This design was run with a modified .lib file in place of the original IHP SG13G2 PDK's. Gate delays, capacitances and power were changed (see the excerpt below), so these are not the results of the original IHP SG13G2. The PDK's .lef, .gds and wire RC files are unchanged.

**config.mk**
```make
export PLATFORM = ihp-sg13g2
export DESIGN_NAME = pipe_reg_skid
export DESIGN_NICKNAME = d
export VERILOG_FILES = /design/src/rtl/pipe_reg_skid.sv
export SDC_FILE = /design/constraint.sdc
export NUM_CORES = 1
export LEC_CHECK = 0
export BUFFER_PORTS_ARGS = -buffer_cell sg13g2_buf_4
export CORE_MARGIN = 20
export CORE_UTILIZATION = 59
export CTS_CLUSTER_DIAMETER = 200
export DETAILED_ROUTE_END_ITERATION = 16
export LIB_FILES = /design/modified/sg13g2_stdcell_typ_1p20V_25C.lib
export PLACE_DENSITY = 0.88
export SKIP_CTS_REPAIR_TIMING = 1
export SLEW_MARGIN = 20
export SYNTH_ARGS = -nofsm -noshare
export SYNTH_HDL_FRONTEND = slang
export SYNTH_SLANG_ARGS = --single-unit
```
**constraint.sdc**
```tcl
create_clock -name clk -period 3.41 [get_ports clk]
set_input_delay 0.8525 -clock clk [delete_from_list [all_inputs] [get_ports clk]]
set_output_delay 0.8525 -clock clk [all_outputs]
set_load 0.01 [all_outputs]
```
**src/rtl/pipe_reg_skid.sv**
```systemverilog
// pipe_reg_skid: registered-ready pipeline stage with a one-entry skid buffer, flush and stall counter
module pipe_reg_skid #(
  parameter int DATA_W         = 84,
  parameter int CNT_W          = 16,
  parameter bit CLEAR_ON_FLUSH = 1'b1
) (
  input  logic              clk,
  input  logic              reset,
  input  logic              in_valid,
  output logic              in_ready,
  input  logic [DATA_W-1:0] in_data,
  input  logic              flush,
  output logic              out_valid,
  input  logic              out_ready,
  output logic [DATA_W-1:0] out_data,
  output logic [1:0]        occupancy,
  output logic [CNT_W-1:0]  stall_cnt
);
  logic main_valid_q, main_valid_d, skid_valid_q, skid_valid_d, in_ready_q, in_ready_d;
  logic [DATA_W-1:0] main_data_q, main_data_d, skid_data_q, skid_data_d;
  logic [1:0] occ_q, occ_d;
  logic [CNT_W-1:0] stall_q, stall_d;
  logic in_xfer, out_xfer;
  always_comb begin
    in_xfer      = in_valid & in_ready_q;
    out_xfer     = main_valid_q & out_ready;
    main_valid_d = main_valid_q;
    main_data_d  = main_data_q;
    skid_valid_d = skid_valid_q;
    skid_data_d  = skid_data_q;
    if (flush) begin
      main_valid_d = 1'b0;
      skid_valid_d = 1'b0;
      main_data_d  = CLEAR_ON_FLUSH ? '0 : main_data_q;
    end else if (out_xfer) begin
      // in_ready is low while skid is full, so skid and in_xfer never compete
      main_valid_d = skid_valid_q | in_xfer;
      main_data_d  = skid_valid_q ? skid_data_q : in_xfer ? in_data : main_data_q;
      skid_valid_d = 1'b0;
    end else if (in_xfer) begin
      main_valid_d = 1'b1;
      main_data_d  = main_valid_q ? main_data_q : in_data;
      skid_valid_d = main_valid_q;
      skid_data_d  = main_valid_q ? in_data : skid_data_q;
    end
    in_ready_d = ~skid_valid_d;
    occ_d      = {1'b0, main_valid_d} + {1'b0, skid_valid_d};
    stall_d    = (main_valid_q & ~out_ready & ~&stall_q) ? stall_q + CNT_W'(1) : stall_q;
  end
  always_ff @(posedge clk or negedge reset) begin
    if (!reset) begin
      main_valid_q <= 1'b0;
      skid_valid_q <= 1'b0;
      main_data_q  <= '0;
      skid_data_q  <= '0;
      in_ready_q   <= 1'b1;
      occ_q        <= 2'd0;
      stall_q      <= '0;
    end else begin
      main_valid_q <= main_valid_d;
      skid_valid_q <= skid_valid_d;
      main_data_q  <= main_data_d;
      skid_data_q  <= skid_data_d;
      in_ready_q   <= in_ready_d;
      occ_q        <= occ_d;
      stall_q      <= stall_d;
    end
  end
  assign in_ready  = in_ready_q;
  assign out_valid = main_valid_q;
  assign out_data  = main_data_q;
  assign occupancy = occ_q;
  assign stall_cnt = stall_q;
endmodule

```
**ihp-sg13g2_excerpts/config.mk**
```make
# Some lines of ihp-sg13g2/config.mk
# The design's config.mk overrides what is set with ?=.
export DONT_USE_CELLS += \
sg13g2_lgcp_1 \
sg13g2_sighold \
sg13g2_slgcp_1 \
sg13g2_dfrbp_2
export CORE_MARGIN ?= 17.5
export PLACE_DENSITY ?= 0.65
export MIN_ROUTING_LAYER    ?= Metal2
export MAX_ROUTING_LAYER    ?= Metal5
```
**ihp-sg13g2_excerpts/tech.lef**
```lef
# Some lines of ihp-sg13g2/lef/sg13g2_tech.lef
LAYER Metal2
  TYPE ROUTING ;
  DIRECTION VERTICAL ;
  PITCH 0.48 ;
  WIDTH 0.20 ;
END Metal2
LAYER Metal3
  TYPE ROUTING ;
  DIRECTION HORIZONTAL ;
  PITCH 0.42 ;
  WIDTH 0.20 ;
END Metal3
LAYER Metal4
  TYPE ROUTING ;
  DIRECTION VERTICAL ;
  PITCH 0.48 ;
  WIDTH 0.20 ;
END Metal4
LAYER Metal5
  TYPE ROUTING ;
  DIRECTION HORIZONTAL ;
  PITCH 0.42 ;
  WIDTH 0.20 ;
END Metal5
# Some lines of ihp-sg13g2/lef/sg13g2_stdcell.lef
SITE CoreSite
  CLASS CORE ;
  SIZE 0.48 BY 3.78 ;
END CoreSite
```
**ihp-sg13g2_excerpts/setRC.tcl**
```tcl
# Some lines of ihp-sg13g2/setRC.tcl
# Resistance in kohm and capacitance in pF, per um of wire. Final timing uses extracted values instead.
set_layer_rc -layer Metal2 -resistance 2.53519E-03 -capacitance 1.69121E-04
set_layer_rc -layer Metal3 -resistance 1.54329E-03 -capacitance 1.82832E-04
set_layer_rc -layer Metal4 -resistance 6.31424E-04 -capacitance 1.66454E-04
set_layer_rc -layer Metal5 -resistance 6.84051E-04 -capacitance 8.57431E-05
set_wire_rc -signal -resistance 2.07259E-03 -capacitance 1.73072E-04
set_wire_rc -clock -resistance 2.48603E-03 -capacitance 1.44812E-04
```
**ihp-sg13g2_excerpts/modified/cells.lib**
```liberty
/* modified .lib: these are not the original PDK's values */
/* An excerpt, not the whole library; the values are the modified ones that the flow read. It holds,
   for a selection of cell families, the type with the most instances after synthesis of run 1. Some
   cells of the worst setup path after layout of run 1 are included. Some of that path's arcs have
   their delay table, with only the index points near the path's slews and loads. Further tables are
   examples, with their first few index points only. Other cells, attributes and tables are omitted.
   */
/* /design/modified/sg13g2_stdcell_typ_1p20V_25C.lib (modified) */
library (sg13g2_stdcell_typ_1p20V_25C) {
  delay_model : table_lookup;
  capacitive_load_unit (1,pf);
  leakage_power_unit : "1pW";
  time_unit : "1ns";
  voltage_unit : "1V";
  nom_voltage : 1.2;
  power_lut_template (POWER_7x7ds1) {
    variable_1 : input_transition_time;
    variable_2 : total_output_net_capacitance;
  }
  lu_table_template (TIMING_DELAY_7x7ds1) {
    variable_1 : input_net_transition;
    variable_2 : total_output_net_capacitance;
  }
  power_lut_template (passive_POWER_7x1ds1) {
    variable_1 : input_transition_time;
  }
  cell (sg13g2_a21oi_1) {
    area : 9.072;
    cell_leakage_power : 75.5548;
    pin (Y) {
      direction : "output";
      function : "!((A1*A2)+B1)";
      timing () {
        related_pin : "A1";
        timing_sense : negative_unate;
        timing_type : combinational;
        cell_rise (TIMING_DELAY_7x7ds1) {
          index_1 ("0.0186, 0.0966");
          index_2 ("0.001, 0.0234, 0.039");
          values ( \
            "0.0562922, 0.214444, 0.322483", \
            "0.0871774, 0.253394, 0.361943" \
          );
        }
      }
    }
    pin (A1) {
      direction : "input";
      capacitance : 0.00343587;
      rise_capacitance : 0.00340395;
      fall_capacitance : 0.00346779;
    }
    pin (A2) {
      direction : "input";
      capacitance : 0.00347642;
      rise_capacitance : 0.00352923;
      fall_capacitance : 0.0034236;
    }
    pin (B1) {
      direction : "input";
      capacitance : 0.00328125;
      rise_capacitance : 0.00336163;
      fall_capacitance : 0.00320088;
    }
  }
  cell (sg13g2_and2_1) {
    area : 9.072;
    cell_leakage_power : 149.995;
    pin (X) {
      direction : "output";
      function : "(A*B)";
      timing () {
        related_pin : "A";
        timing_sense : positive_unate;
        timing_type : combinational;
        cell_rise (TIMING_DELAY_7x7ds1) {
          index_1 ("0.0186, 0.0966");
          index_2 ("0.001, 0.0234");
          values ( \
            "0.0689494, 0.140485", \
            "0.102427, 0.174975" \
          );
        }
      }
    }
    pin (A) {
      direction : "input";
      capacitance : 0.00231373;
      rise_capacitance : 0.00231538;
      fall_capacitance : 0.00231207;
    }
    pin (B) {
      direction : "input";
      capacitance : 0.00230787;
      rise_capacitance : 0.00235644;
      fall_capacitance : 0.00225929;
    }
  }
  cell (sg13g2_buf_4) {
    area : 14.5152;
    pin (X) {
      direction : "output";
      function : "A";
      timing () {
        related_pin : "A";
        timing_sense : positive_unate;
        timing_type : combinational;
        cell_rise (TIMING_DELAY_7x7ds1) {
          index_1 ("0.0966, 0.174, 0.3294");
          index_2 ("0.001, 0.0936, 0.156");
          values ( \
            "0.210491, 0.354092, 0.435985", \
            "0.265669, 0.413895, 0.495471", \
            "0.34785, 0.50611, 0.585622" \
          );
        }
      }
    }
    pin (A) {
      direction : "input";
      capacitance : 0.00370215;
      rise_capacitance : 0.0038592;
      fall_capacitance : 0.00354511;
    }
  }
  cell (sg13g2_buf_8) {
    area : 23.5872;
    cell_leakage_power : 443.322;
    pin (X) {
      direction : "output";
      function : "A";
    }
    pin (A) {
      direction : "input";
      capacitance : 0.00856578;
      rise_capacitance : 0.00870885;
      fall_capacitance : 0.00842272;
    }
  }
  cell (sg13g2_dfrbpq_1) {
    area : 48.9888;
    cell_leakage_power : 306.31;
    pin (Q) {
      direction : "output";
      function : "IQ";
      timing () {
        related_pin : "CLK";
        timing_sense : non_unate;
        timing_type : rising_edge;
        cell_rise (TIMING_DELAY_7x7ds1) {
          index_1 ("0.0186, 0.0966");
          index_2 ("0.039, 0.0648");
          values ( \
            "0.370821, 0.471439", \
            "0.424388, 0.524504" \
          );
        }
      }
    }
    pin (CLK) {
      direction : "input";
      capacitance : 0.00371137;
      rise_capacitance : 0.00397893;
      fall_capacitance : 0.00339922;
      internal_power () {
        rise_power (passive_POWER_7x1ds1) {
          index_1 ("0.0186, 0.0966, 0.174");
          values ( \
            "0.00773276, 0.00746235, 0.00748083" \
          );
        }
      }
    }
    pin (D) {
      direction : "input";
      capacitance : 0.00190229;
      rise_capacitance : 0.00188877;
      fall_capacitance : 0.00191582;
    }
    pin (RESET_B) {
      direction : "input";
      capacitance : 0.00681612;
      rise_capacitance : 0.00682943;
      fall_capacitance : 0.00680503;
    }
    ff (IQ,IQN) {
      clear : "RESET_B'";
      clocked_on : "CLK";
      next_state : "D";
    }
  }
  cell (sg13g2_inv_1) {
    area : 5.4432;
    cell_leakage_power : 44.7323;
    pin (Y) {
      direction : "output";
      function : "!(A)";
      timing () {
        related_pin : "A";
        timing_sense : negative_unate;
        timing_type : combinational;
        cell_rise (TIMING_DELAY_7x7ds1) {
          index_1 ("0.0186, 0.0966, 0.174");
          index_2 ("0.001, 0.0234");
          values ( \
            "0.0217986, 0.0899907", \
            "0.0422234, 0.135022", \
            "0.0524269, 0.170692" \
          );
        }
      }
    }
    pin (A) {
      direction : "input";
      capacitance : 0.00252336;
      rise_capacitance : 0.0025689;
      fall_capacitance : 0.00247782;
    }
  }
  cell (sg13g2_mux2_1) {
    area : 18.144;
    cell_leakage_power : 288.217;
    pin (X) {
      direction : "output";
      function : "(!S*A0)+(S*A1)";
      timing () {
        related_pin : "A0";
        timing_sense : positive_unate;
        timing_type : combinational;
        cell_rise (TIMING_DELAY_7x7ds1) {
          index_1 ("0.0186, 0.0966, 0.174");
          index_2 ("0.001, 0.0234, 0.039");
          values ( \
            "0.0948702, 0.179673, 0.232977", \
            "0.137516, 0.222718, 0.276138", \
            "0.166536, 0.252811, 0.306403" \
          );
        }
      }
      internal_power () {
        related_pin : "S";
        rise_power (POWER_7x7ds1) {
          index_1 ("0.0186, 0.0966, 0.174");
          index_2 ("0.001, 0.0234");
          values ( \
            "0.00553683, 0.005769", \
            "0.00548111, 0.00570151", \
            "0.00546208, 0.00563929" \
          );
        }
      }
    }
    pin (A0) {
      direction : "input";
      capacitance : 0.00247469;
      rise_capacitance : 0.00251248;
      fall_capacitance : 0.00243689;
    }
    pin (A1) {
      direction : "input";
      capacitance : 0.0025673;
      rise_capacitance : 0.00260494;
      fall_capacitance : 0.00252966;
    }
    pin (S) {
      direction : "input";
      capacitance : 0.00449478;
      rise_capacitance : 0.00453597;
      fall_capacitance : 0.00445359;
    }
  }
  cell (sg13g2_nand2_1) {
    area : 7.2576;
    cell_leakage_power : 96.6823;
    pin (Y) {
      direction : "output";
      function : "!(A*B)";
      timing () {
        related_pin : "A";
        timing_sense : negative_unate;
        timing_type : combinational;
        cell_rise (TIMING_DELAY_7x7ds1) {
          index_1 ("0.0186, 0.0966");
          index_2 ("0.001, 0.0234");
          values ( \
            "0.027716, 0.10597", \
            "0.0533208, 0.158006" \
          );
        }
      }
    }
    pin (A) {
      direction : "input";
      capacitance : 0.00346312;
      rise_capacitance : 0.00351317;
      fall_capacitance : 0.00341306;
    }
    pin (B) {
      direction : "input";
      capacitance : 0.00357374;
      rise_capacitance : 0.00371524;
      fall_capacitance : 0.00343224;
    }
  }
  cell (sg13g2_nor2_1) {
    area : 7.2576;
    cell_leakage_power : 69.6557;
    pin (Y) {
      direction : "output";
      function : "!(A+B)";
      timing () {
        related_pin : "A";
        timing_sense : negative_unate;
        timing_type : combinational;
        cell_rise (TIMING_DELAY_7x7ds1) {
          index_1 ("0.0186, 0.0966");
          index_2 ("0.001, 0.0234");
          values ( \
            "0.0465622, 0.191938", \
            "0.0728278, 0.226484" \
          );
        }
      }
      internal_power () {
        related_pin : "B";
        rise_power (POWER_7x7ds1) {
          index_1 ("0.0186, 0.0966");
          index_2 ("0.001, 0.0234, 0.039");
          values ( \
            "0.00139557, 0.0016566, 0.00165816", \
            "0.00134345, 0.00149835, 0.00152054" \
          );
        }
      }
    }
    pin (A) {
      direction : "input";
      capacitance : 0.00282783;
      rise_capacitance : 0.00280133;
      fall_capacitance : 0.00285434;
    }
    pin (B) {
      direction : "input";
      capacitance : 0.00271473;
      rise_capacitance : 0.00278328;
      fall_capacitance : 0.00264617;
    }
  }
  cell (sg13g2_o21ai_1) {
    area : 9.072;
    cell_leakage_power : 96.2464;
    pin (Y) {
      direction : "output";
      function : "!((A1+A2)*B1)";
      timing () {
        related_pin : "A1";
        timing_sense : negative_unate;
        timing_type : combinational;
        cell_rise (TIMING_DELAY_7x7ds1) {
          index_1 ("0.0186, 0.0966, 0.174");
          index_2 ("0.001, 0.0234, 0.039");
          values ( \
            "0.125662, 0.420419, 0.62225", \
            "0.179255, 0.48134, 0.683703", \
            "0.214102, 0.533478, 0.736582" \
          );
        }
      }
    }
    pin (A1) {
      direction : "input";
      capacitance : 0.00357384;
      rise_capacitance : 0.00367203;
      fall_capacitance : 0.00347566;
    }
    pin (A2) {
      direction : "input";
      capacitance : 0.00354104;
      rise_capacitance : 0.00373919;
      fall_capacitance : 0.00334288;
    }
    pin (B1) {
      direction : "input";
      capacitance : 0.00340221;
      rise_capacitance : 0.0034976;
      fall_capacitance : 0.00330682;
    }
  }
  cell (sg13g2_or2_1) {
    area : 9.072;
    cell_leakage_power : 76.9797;
    pin (X) {
      direction : "output";
      function : "(A+B)";
      timing () {
        related_pin : "A";
        timing_sense : positive_unate;
        timing_type : combinational;
        cell_rise (TIMING_DELAY_7x7ds1) {
          index_1 ("0.0186, 0.0966, 0.174");
          index_2 ("0.001, 0.0234");
          values ( \
            "0.103151, 0.223884", \
            "0.171161, 0.292851", \
            "0.21502, 0.338301" \
          );
        }
      }
    }
    pin (A) {
      direction : "input";
      capacitance : 0.00338219;
      rise_capacitance : 0.00336924;
      fall_capacitance : 0.00339512;
    }
    pin (B) {
      direction : "input";
      capacitance : 0.00314705;
      rise_capacitance : 0.00321808;
      fall_capacitance : 0.00307602;
    }
  }
  cell (sg13g2_xnor2_1) {
    area : 14.5152;
    cell_leakage_power : 128.546;
    pin (Y) {
      direction : "output";
      function : "!(A^B)";
      timing () {
        related_pin : "A";
        timing_sense : non_unate;
        timing_type : combinational;
        cell_rise (TIMING_DELAY_7x7ds1) {
          index_1 ("0.0186, 0.0966, 0.174");
          index_2 ("0.001, 0.0234, 0.039");
          values ( \
            "0.0636434, 0.218106, 0.323326", \
            "0.0958672, 0.255742, 0.361388", \
            "0.115885, 0.288249, 0.394808" \
          );
        }
      }
    }
    pin (A) {
      direction : "input";
      capacitance : 0.00607153;
      rise_capacitance : 0.00610738;
      fall_capacitance : 0.00603569;
    }
    pin (B) {
      direction : "input";
      capacitance : 0.00549537;
      rise_capacitance : 0.00551838;
      fall_capacitance : 0.00547237;
    }
  }
}
```
The following results are with the modified .lib, not the original.
# --- Cells and area after synthesis of run 1, for the excerpt's cell types ---
synth_cell_usage:
  columns: ["cell", "count", "total_area_um2"]
  rows:
  - ["dfrbpq_1", 189, 9258.9]
  - ["nor2_1", 175, 1270.1]
  - ["mux2_1", 171, 3102.6]
  - ["buf_8", 24, 566.1]
  - ["a21oi_1", 10, 90.7]
  - ["nand2_1", 7, 50.8]
  - ["inv_1", 5, 27.2]
  - ["xnor2_1", 3, 43.5]
  - ["and2_1", 3, 27.2]
  - ["o21ai_1", 3, 27.2]
  - ["buf_4", 1, 14.5]
  - ["or2_1", 1, 9.1]
  - ["types not in the excerpt (18)", 144, 1422.5]
  - ["all cells", 736, 15910.5]

# --- Slew, load and delay along the final worst setup path of run 1 ---
# Loads are pin plus wire capacitance. Wire resistance can move a delay away from a plain table lookup.
layout_launch:
  kind: "register to output"
  launch_clk_at_ns: 0.7896
layout_arcs:
  columns: ["cell", "arc", "edges", "input_wire_delay_ns", "in_slew_ns", "fanout", "load_cap_pF", "arc_delay_ns"]
  rows:
  - ["dfrbpq_1", "CLK to Q", "rise to rise", 0.0000, 0.0584, 7, 0.0422, 0.4099]
  - ["buf_4", "A to X", "rise to rise", 0.0009, 0.2461, 1, 0.0171, 0.3303]
layout_capture:
  arrival_time_ns: 1.5310
  required_ns: 2.5575
  path_slack_ns: 1.0265

The following results are with the modified .lib, not the original.
==> metrics.txt, run 1 <==
status=complete, but fails checks; failing checks=max-fanout violations; Ant. Diodes=0; Layout Area Growth over Synthesis=28.0%; grt ovf=0; Period minus WS final=2380 ps; share of layout cells above drive strength 1=0.261; max_cap viols=0; final hold slack=about 340 ps; Final Hold Vio Count=0; Final Cycle Share=0.699; # fillers=between 900 and 1k; P_leak=0.437 uW; Synth Instances=~740; setup_tns=0 ps; Max stage delay on crit path=~410 ps; setup slack at placement=between 500 and 600 ps; CTS Root Buffer Type=buf_8; Worst EP required=roughly 2600 ps; final WL=roughly 32 mm; Antenna Violating Nets Remaining=0; Area contributors post-synth=dfrbpq_1 (58%), mux2_1 (20%), nor2_1 (8.0%); Metal4 Wirelength=753 um; worst min path class=primary input to flip-flop; Metal3 WL=13.8 mm; Taps Inserted=0; DRC viols=0; Clock Latency Late Sink=800 ps; GRT Resource Usage Total=0.104; Mapped Nets=825; critical hold path startpoint=in_data[70]; initial DRC count=332; Clock Skew=9.70 ps; H-Tree Depth=5; IO buf count=approximately 190; I/O Pins=193; Worst path top cell family by delay=flip-flops; most common cell after layout, fill and taps aside=buf_4; Reg area=about 9000 sq um; WHS Endpoint=skid_data_q[70]; Syn Std Cell Area=15900 sq um; WL Metal2=17.7 mm; Buf/Inv on CP=1; FF-to-FF End=out_data[5]; critical path arrival=1530 ps; final net count=1130; Yosys warning count=1; RSZ-0062 raised after global routing=false; FF+latch count, synth=189; Max Used Layer=Metal4; Initial DRT Pass Iterations=4; die width=204 um; first-pass GRT wire length=49.6 mm; CP max stage cell=dfrbpq_1; Crit Path Max Fanout=7; crit end category=output port; Max Fclk=420 MHz; core area=26000 sq um; Worst Path Class, Setup=flip-flop to output port; Clock Sinks=189; Worst-Margin Slew=547 ps; most frequent cells in the layout=buf_4 (195), dfrbpq_1 (189), nor2_1 (175), mux2_1 (171), buf_1 (92); CP startpoint kind=flip-flop; Final Max Slew Viols=0; DP Wirelength=24.6 mm; Synth cell types=30; hold path depth=2; PwrDens=roughly 270 nW/um^2; prevailing post-synth register cell=dfrbpq_1; placed insts=990; Worst slew margin=0.782; CTS tree=built; vias in the first global route=6831; clock slew at reported path FFs=60 ps; vias per inst=6.16; pins over their fanout limit=1; Seq/Total Area, Yosys=0.582; Wirelength per Cell=31.0 um; Initial Util=0.612; cell taking the most area after synthesis=dfrbpq_1; largest net degree at the start of global routing=17; die area=41700 sq um; Max Buffers Root-to-Sink=3; Finish-stage setup viols=0; Max IR drop VDD=1.84 mV; Cell Rows=42; final core area utilization=0.784; worst path cell trace=buf_4; Yosys top cell area share=0.582; syn_area_per_cell=around 22 sq um; initial antenna violation count=0; Die Ht=204 um; Final Worst Setup Slack=between 1000 and 1500 ps; count of non-filler cells in the finished layout=1042; number of buffers created by CTS=around 50; R2R depth=6; routability congestion estimate=0.558; Multi-input gate area=5790 sq um; via count=6417; Reg2Reg Setup Slack=1110 ps; RR Startpoint=out_valid
sequential cells by signal, indices dropped and copies added, names as in the netlist:
signal and cells:
out_data 84, skid_data_q 84, stall_cnt 16, occupancy 2, in_ready 1, out_valid 1, skid_valid_q 1
cells by family after synthesis:
logic type,after synthesis,share of synthesized area
compound gates,16,0.00992
xor+xnor,6,0.00547
buf+inv,56,0.0541
flops,189,0.582
mux,171,0.195
simple gates,298,0.154
metrics by stage:
step	area [sq um]	power, uW
detailed placement	18800	3280
global route	20400	5770
CTS	20400	5590
floorplan	15900	2890
finish	20400	5580
global placement	18800	3250
layout make-up:
cell class | instances | share of cell area
multi-input combinational | 491 | 0.284
clock buffer | 52 | 0.0760
inverter | 5 | 0.00134
timing repair buffer | 305 | 0.184
sequential | 189 | 0.454
metal layers:
| metal | global-route usage | up-vias |
|---|---|---|
| Metal2 | 0.270 | 3018 |
| Metal3 | 0.156 | 114 |
| Metal1 | - | 3285 |
| Metal5 | 0 | - |
| Metal4 | 0.000845 | 0 |
Yosys cell counts (all sizes together) (2+ instances only):
master  number
dfrbpq     189
nor2       175
mux2       171
nor3        89
buf         51
a21oi       11
nand2        7
nor4         6
inv          5
nand2b       4
nand3        4
nor2b        4
and2         3
nand4        3
o21ai        3
xnor2        3
xor2         3
a21o         2
how the worst max path moves through the flow:
stage,startpoint,to,cells after the start,slack [ps]
after floorplan,in_valid,skid_data_q[23],5,1370
after global placement,in_valid,out_data[73],7,660
after detailed placement,in_valid,skid_data_q[82],6,590
after CTS,out_valid,out_valid,1,1010
after global routing,out_valid,out_data[77],6,930
final,out_valid,out_valid,1,1030
power by group:
group,internal [uW],switching (uW),total (uW)
Clock,1560,764,2330
Sequential,2450,155,2610
Combinational,346,303,649
Note: power is estimated with default switching activity, not from simulation.
==> run 2: changes to the inputs <==
Settings changed: CORE_UTILIZATION 59 to 50, PLACE_DENSITY 0.88 to 0.79.
Clock period 3.41 ns to 2.1 ns, I/O delays scaled along.
The following results are with the modified .lib, not the original.
==> run 2 against run 1 <==
Against the previous run:
- sequential power increased by 62%
- the flow still finishes with violations (max-fanout violations)
- register-to-register slack got worse by 960 ps
- largest power group unchanged
- clock-buffer cell count unchanged
==> metrics.txt, run 2 (same netlist as run 1, synthesis figures left out) <==
largest net degree at the start of global routing=17 (unchanged); Die Ht=218 um (was 204 um); status=complete, but fails checks (unchanged); DP Wirelength=25.0 mm (was 24.6 mm); CTS tree=built (unchanged); Worst slew margin=0.776 (was 0.782); vias per inst=5.83 (was 6.16); Taps Inserted=0 (unchanged); worst path cell trace=buf_4 (unchanged); Final Instance Area=22300 sq um (was 20400 sq um); clock slew at reported path FFs=60 ps (about the same); Clock Sinks=189 (unchanged); share of layout cells above drive strength 1=0.282 (was 0.261); most frequent cells in the layout=buf_4 (196), dfrbpq_1 (188), nor2_1 (175), mux2_1 (171), nor3_1 (87) (was buf_4 (195), dfrbpq_1 (189), nor2_1 (175), mux2_1 (171), buf_1 (92)); critical path arrival=1450 ps (was 1530 ps); Antenna Violating Nets Remaining=0 (unchanged); via count=6645 (was 6417); Cell Rows=46 (was 42); CP startpoint kind=flip-flop (unchanged); DRC viols=0 (unchanged); GRT Resource Usage Total=0.0904 (was 0.104); routability congestion estimate=0.544 (was 0.558); Max IR drop VDD=6.54 mV (was 1.84 mV); Worst Path Class, Setup=flip-flop to output port (unchanged); Wirelength per Cell=29.9 um (was 31.0 um); crit end category=output port (unchanged); Metal2 usage=0.225 (was 0.270); Worst EP required=1570 ps (was 2560 ps); number of buffers created by CTS=49 (unchanged); Max stage delay on crit path=370 ps (was 410 ps); P_leak=0.624 uW (was 0.437 uW); failing checks=max-fanout violations (unchanged); Finish-stage setup viols=0 (unchanged); Final Hold Vio Count=0 (unchanged); pins over their fanout limit=1 (unchanged); GR Util Metal3=0.145 (was 0.156); Initial Util=0.514 (was 0.612); final core area utilization=0.721 (was 0.784); I/O Pins=193 (unchanged); count of non-filler cells in the finished layout=1139 (was 1042); Worst-Margin Slew=563 ps (was 547 ps); die width=218 um (was 204 um); Crit Path Max Fanout=7 (unchanged); Tot Pwr=9230 uW (was 5580 uW); first-pass GRT wire length=49.4 mm (was 49.6 mm); Clock Latency Late Sink=800 ps (about the same); Buf/Inv on CP=1 (unchanged); RSZ-0062 raised after global routing=false (unchanged); max_cap viols=0 (unchanged); H-Tree Depth=5 (unchanged); final hold slack=42.1 ps (was 342 ps); PwrDens=413 nW/um^2 (was 274 nW/um^2); CP max stage cell=dfrbpq_1 (unchanged); Final Max Slew Viols=0 (unchanged); Clock Skew=12.1 ps (was 9.70 ps); Top Usage Layer GRT=Metal2 (unchanged); final WL=34.1 mm (was 32.3 mm); Ant. Diodes=0 (unchanged); IO buf count=192 (unchanged); initial DRC count=253 (was 332); Final Cycle Share=0.942; placed insts=1005 (was 990); vias in the first global route=6874 (was 6831); Max Buffers Root-to-Sink=3 (unchanged); # fillers=1228 (was 928); Metal4 usage=0 (was 0.000845); initial antenna violation count=0 (unchanged); Max Fclk=around 510 MHz; CTS Root Buffer Type=buf_8 (unchanged); Reg2Reg Setup Slack=150 ps (was 1110 ps); Layout Area Growth over Synthesis=40.4% (was 28.0%); grt ovf=0 (unchanged); core area=31000 sq um (was 26000 sq um); final net count=1227 (was 1130); die area=47700 sq um (was 41700 sq um); Period minus WS final=1980 ps; worst min path class=primary input to flip-flop (unchanged); most common cell after layout, fill and taps aside=buf_4 (unchanged); area post-placement=19500 sq um (was 18800 sq um); Initial DRT Pass Iterations=4 (unchanged); Worst path top cell family by delay=flip-flops (unchanged)
[run 2: changes by cell type in the layout (fill, tap and decap cells not counted), moves of 18 or more]
cell / before / now
buf_1: 92 / 61
buf_2: 14 / 32
buf_8: 40 / 68
dlygate4sd3_1: 0 / 80
[run 2: metal layers]
metal,vias to the layer above,wire (um)
Metal1,3486,-
Metal2,3062,18900
Metal3,97,14600
Metal4,0,616
Metal5,-,0
[run 2: metrics by stage]
step	setup WS (ps)	setup TNS [ps]
after global placement	-27.7	-100
after detailed placement	-463	-5960
after floorplan	388	0
after global routing	4.01	0
after CTS	-266	-1840
final	121	0
[run 2: cell type report]
| cell class | instances | area (sq um) | share of cell area |
|---|---|---|---|
| inverters | 5 | 27.2 | 0.00122 |
| flip-flops and latches | 189 | 9260 | 0.415 |
| clock buffers | 52 | 1550 | 0.0693 |
| repair buffers | 402 | 5710 | 0.256 |
| multi-input cells | 491 | 5790 | 0.259 |
[run 2: final timing paths]
kind | to | cells after the start | from
min in group asynchronous | out_data[18] | 2 | reset
max in group asynchronous | out_data[17] | 3 | reset
worst max-delay path | stall_cnt[11] | 1 | stall_cnt[11]
worst min-delay path | skid_data_q[63] | 2 | in_data[63]
worst max register to register | out_data[21] | 7 | out_valid
worst min register to register | out_data[38] | 2 | out_data[38]
[run 2: power by group]
group / internal, uW / switching (uW)
Clock: 2540 / 1250
Sequential: 3980 / 245
Combinational: 701 / 518
==> run 3: changes to the inputs <==
Settings changed: ABC_AREA from default to 1.
The following results are with the modified .lib, not the original.
==> run 3 against run 2 <==
Against the previous run:
- die area grew 0.15%
- combinational power rose by 26%
- critical path type is now flip-flop to flip-flop
- non-clock buffer count is 35 higher
- the run still ends with max-fanout violations unresolved
- clock-buffer cell count unchanged
- final cell count grew 17%
- highest routed layer unchanged
- utilization is 3.5 points higher
- area after synthesis is 0.18% higher
- final area up 4.9%
==> metrics.txt, run 3 <==
status=complete, but fails checks (unchanged); final core area utilization=0.757 (was 0.721); Sw Ratio=0.227 (was 0.218); Reg power frac=0.444 (was 0.457); die width=219 um (was 218 um); syn_area_per_cell=17.6 sq um (was 21.6 sq um); Final Cycle Share=0.992 (was 0.942); I/O Pins=193 (unchanged); PwrDens=407 nW/um^2 (was 413 nW/um^2); initial antenna violation count=0 (unchanged); Taps Inserted=0 (unchanged); final net count=1422 (was 1227); Clock Latency Late Sink=800 ps (about the same); RSZ-0062 raised after global routing=true (was false); DP Wirelength=26.7 mm (was 25.0 mm); H-Tree Depth=5 (unchanged); first-pass GRT wire length=52.6 mm (was 49.4 mm); Seq/Total Area, Yosys=0.581 (was 0.582); GRT Resource Usage Total=0.0945 (was 0.0904); Synth cell types=23 (was 30); Antenna Violating Nets Remaining=0 (unchanged); worst min path class=primary input to flip-flop (unchanged); Initial Util=0.515 (was 0.514); logic gate share of total power=0.162 (was 0.132); CP startpoint kind=flip-flop (unchanged); Final Hold Vio Count=0 (unchanged); Area contributors post-synth=dfrbpq_1 (58%), mux2_1 (10%), nor2_1 (7.4%) (was dfrbpq_1 (58%), mux2_1 (20%), nor2_1 (8.0%)); commonest cells in the netlist=dfrbpq_1 (189), nor2_1 (163), mux2_1 (88) (was dfrbpq_1 (189), nor2_1 (175), mux2_1 (171)); vias in the first global route=7595 (was 6874); net switching power=2170 uW (was 2020 uW); design internal power=7380 uW (was 7210 uW); Ant. Diodes=0 (unchanged); setup_tns=0 ps (unchanged); Clock Sinks=189 (unchanged); largest net degree at the start of global routing=17 (unchanged); share of layout cells above drive strength 1=0.283 (was 0.282); Yosys warning count=1 (unchanged); IO buf count=192 (unchanged); FF+latch count, synth=189 (unchanged); Worst slew margin=0.763 (was 0.776); final WL=36.5 mm (was 34.1 mm); CTS tree=built (unchanged); Layout Area Growth over Synthesis=47.0% (was 40.4%); grt ovf=0 (unchanged); Max Fclk=480 MHz (was 505 MHz); Finish-stage setup viols=0 (unchanged); P_leak=0.566 uW (was 0.624 uW); crit end category=flip-flop (was output port); clock slew at reported path FFs=60 ps (about the same); Mapped Nets=993 (was 825); die area=47800 sq um (was 47700 sq um); routability congestion estimate=0.550 (was 0.544); most frequent cells in the layout=buf_4 (195), dfrbpq_1 (187), nor2_1 (159), buf_8 (90), mux2_1 (88) (was buf_4 (196), dfrbpq_1 (188), nor2_1 (175), mux2_1 (171), nor3_1 (87)); number of buffers created by CTS=49 (unchanged); via count=7595 (was 6645); Wirelength per Cell=27.3 um (was 29.9 um); pins over their fanout limit=1 (unchanged); core area=31000 sq um (unchanged); Syn Std Cell Area=15900 sq um (about the same); most common cell after layout, fill and taps aside=buf_4 (unchanged); Period minus WS final=2080 ps (was 1980 ps); Die Ht=219 um (was 218 um); Crit Path Max Fanout=4 (was 7); DRC viols=0 (unchanged); Worst EP required=2730 ps (was 1570 ps); count leader, synth=dfrbpq_1 (unchanged); Max IR drop VDD=4.19 mV (was 6.54 mV); vias per inst=5.69 (was 5.83); Clock Skew=10.5 ps (was 12.1 ps); cell taking the most area after synthesis=dfrbpq_1 (unchanged); final hold slack=25.7 ps (was 42.1 ps); Worst-Margin Slew=595 ps (was 563 ps); CTS Root Buffer Type=buf_8 (unchanged); Yosys top cell area share=0.581 (was 0.582); failing checks=max-fanout violations (unchanged); Synth Instances=904 (was 736); prevailing post-synth register cell=dfrbpq_1 (unchanged); clock power share=0.394 (was 0.410); max_cap viols=0 (unchanged); Initial DRT Pass Iterations=4 (unchanged); critical path arrival=2720 ps (was 1450 ps); Worst Path Class, Setup=flip-flop to flip-flop (was flip-flop to output port); Final Max Slew Viols=0 (unchanged); initial DRC count=374 (was 253); Cell Rows=46 (unchanged); Max Buffers Root-to-Sink=3 (unchanged)
==> run 3: logic make-up after synthesis <==
kind of cell / after synthesis / synth area share
AND/OR/NAND/NOR: 418 / 0.214
AO/OA/AOI/OAI: 85 / 0.0484
buffers and inverters: 118 / 0.0510
flip-flops: 189 / 0.581
XOR/XNOR: 6 / 0.00546
multiplexers: 88 / 0.100
==> run 3: worst max-delay path: stages, from the launching register on <==
cell	delay (ps)
dfrbpq_2	300
nand2_2	100
nor3_2	120
nand3_1	190
nor3_2	140
nand3_1	170
nor3_2	150
nand2_2	90
nor3_2	190
nor2_2	150
buf_2	220
nor2_2	70
nor2_1	50
==> run 3: path summary, 6_finish.rpt <==
check,endpoint,from,depth (start not counted),slack (ps)
hold / removal,skid_data_q[7],in_data[7],3,30
max in group asynchronous,occupancy[0],reset,4,760
setup reg to reg,stall_cnt[12],stall_cnt[0],12,20
setup / recovery,stall_cnt[12],stall_cnt[0],12,20
min in group asynchronous,skid_data_q[20],reset,2,380
hold reg to reg,skid_data_q[77],skid_data_q[77],2,420
==> run 3: layer usage <==
metal | up-vias | routed length, um | part of all wire | GRT usage
Metal3 | 158 | 15400 | 0.42 | 0.153
Metal1 | 3969 | - | - | -
Metal5 | - | 0 | 0 | 0
Metal4 | 0 | 1010 | 0.028 | 0.000645
Metal2 | 3468 | 20100 | 0.55 | 0.232
==> run 3: final cells by class <==
cell class	instances	area, sq um
Fill cell	1213	7530
Multi-Input combinational cell	597	5910
Clock buffer	52	1550
Inverter	59	323
Sequential cell	189	9260
Timing Repair Buffer	437	6390
==> run 3: per-stage QoR <==
step / power [uW] / area, sq um / instances / setup slack [ps]
floorplan: 4810 / 16000 / 904 / -55.0
global placement: 5580 / 20300 / 1193 / -296
detailed placement: 5630 / 20400 / 1201 / -1200
CTS: 9380 / 21900 / 1253 / -898
global route: 9920 / 23400 / 1334 / -101
finish: 9550 / 23400 / 1334 / 16.5
==> run 3: power by group through the flow <==
stage / Combinational, uW / Clock (uW) / Sequential, uW
after floorplan: 552 / 0 / 4260
after global placement: 1310 / 0 / 4270
after detailed placement: 1350 / 0 / 4280
after CTS: 1360 / 3790 / 4230
after global routing: 1680 / 3950 / 4290
final: 1540 / 3760 / 4240
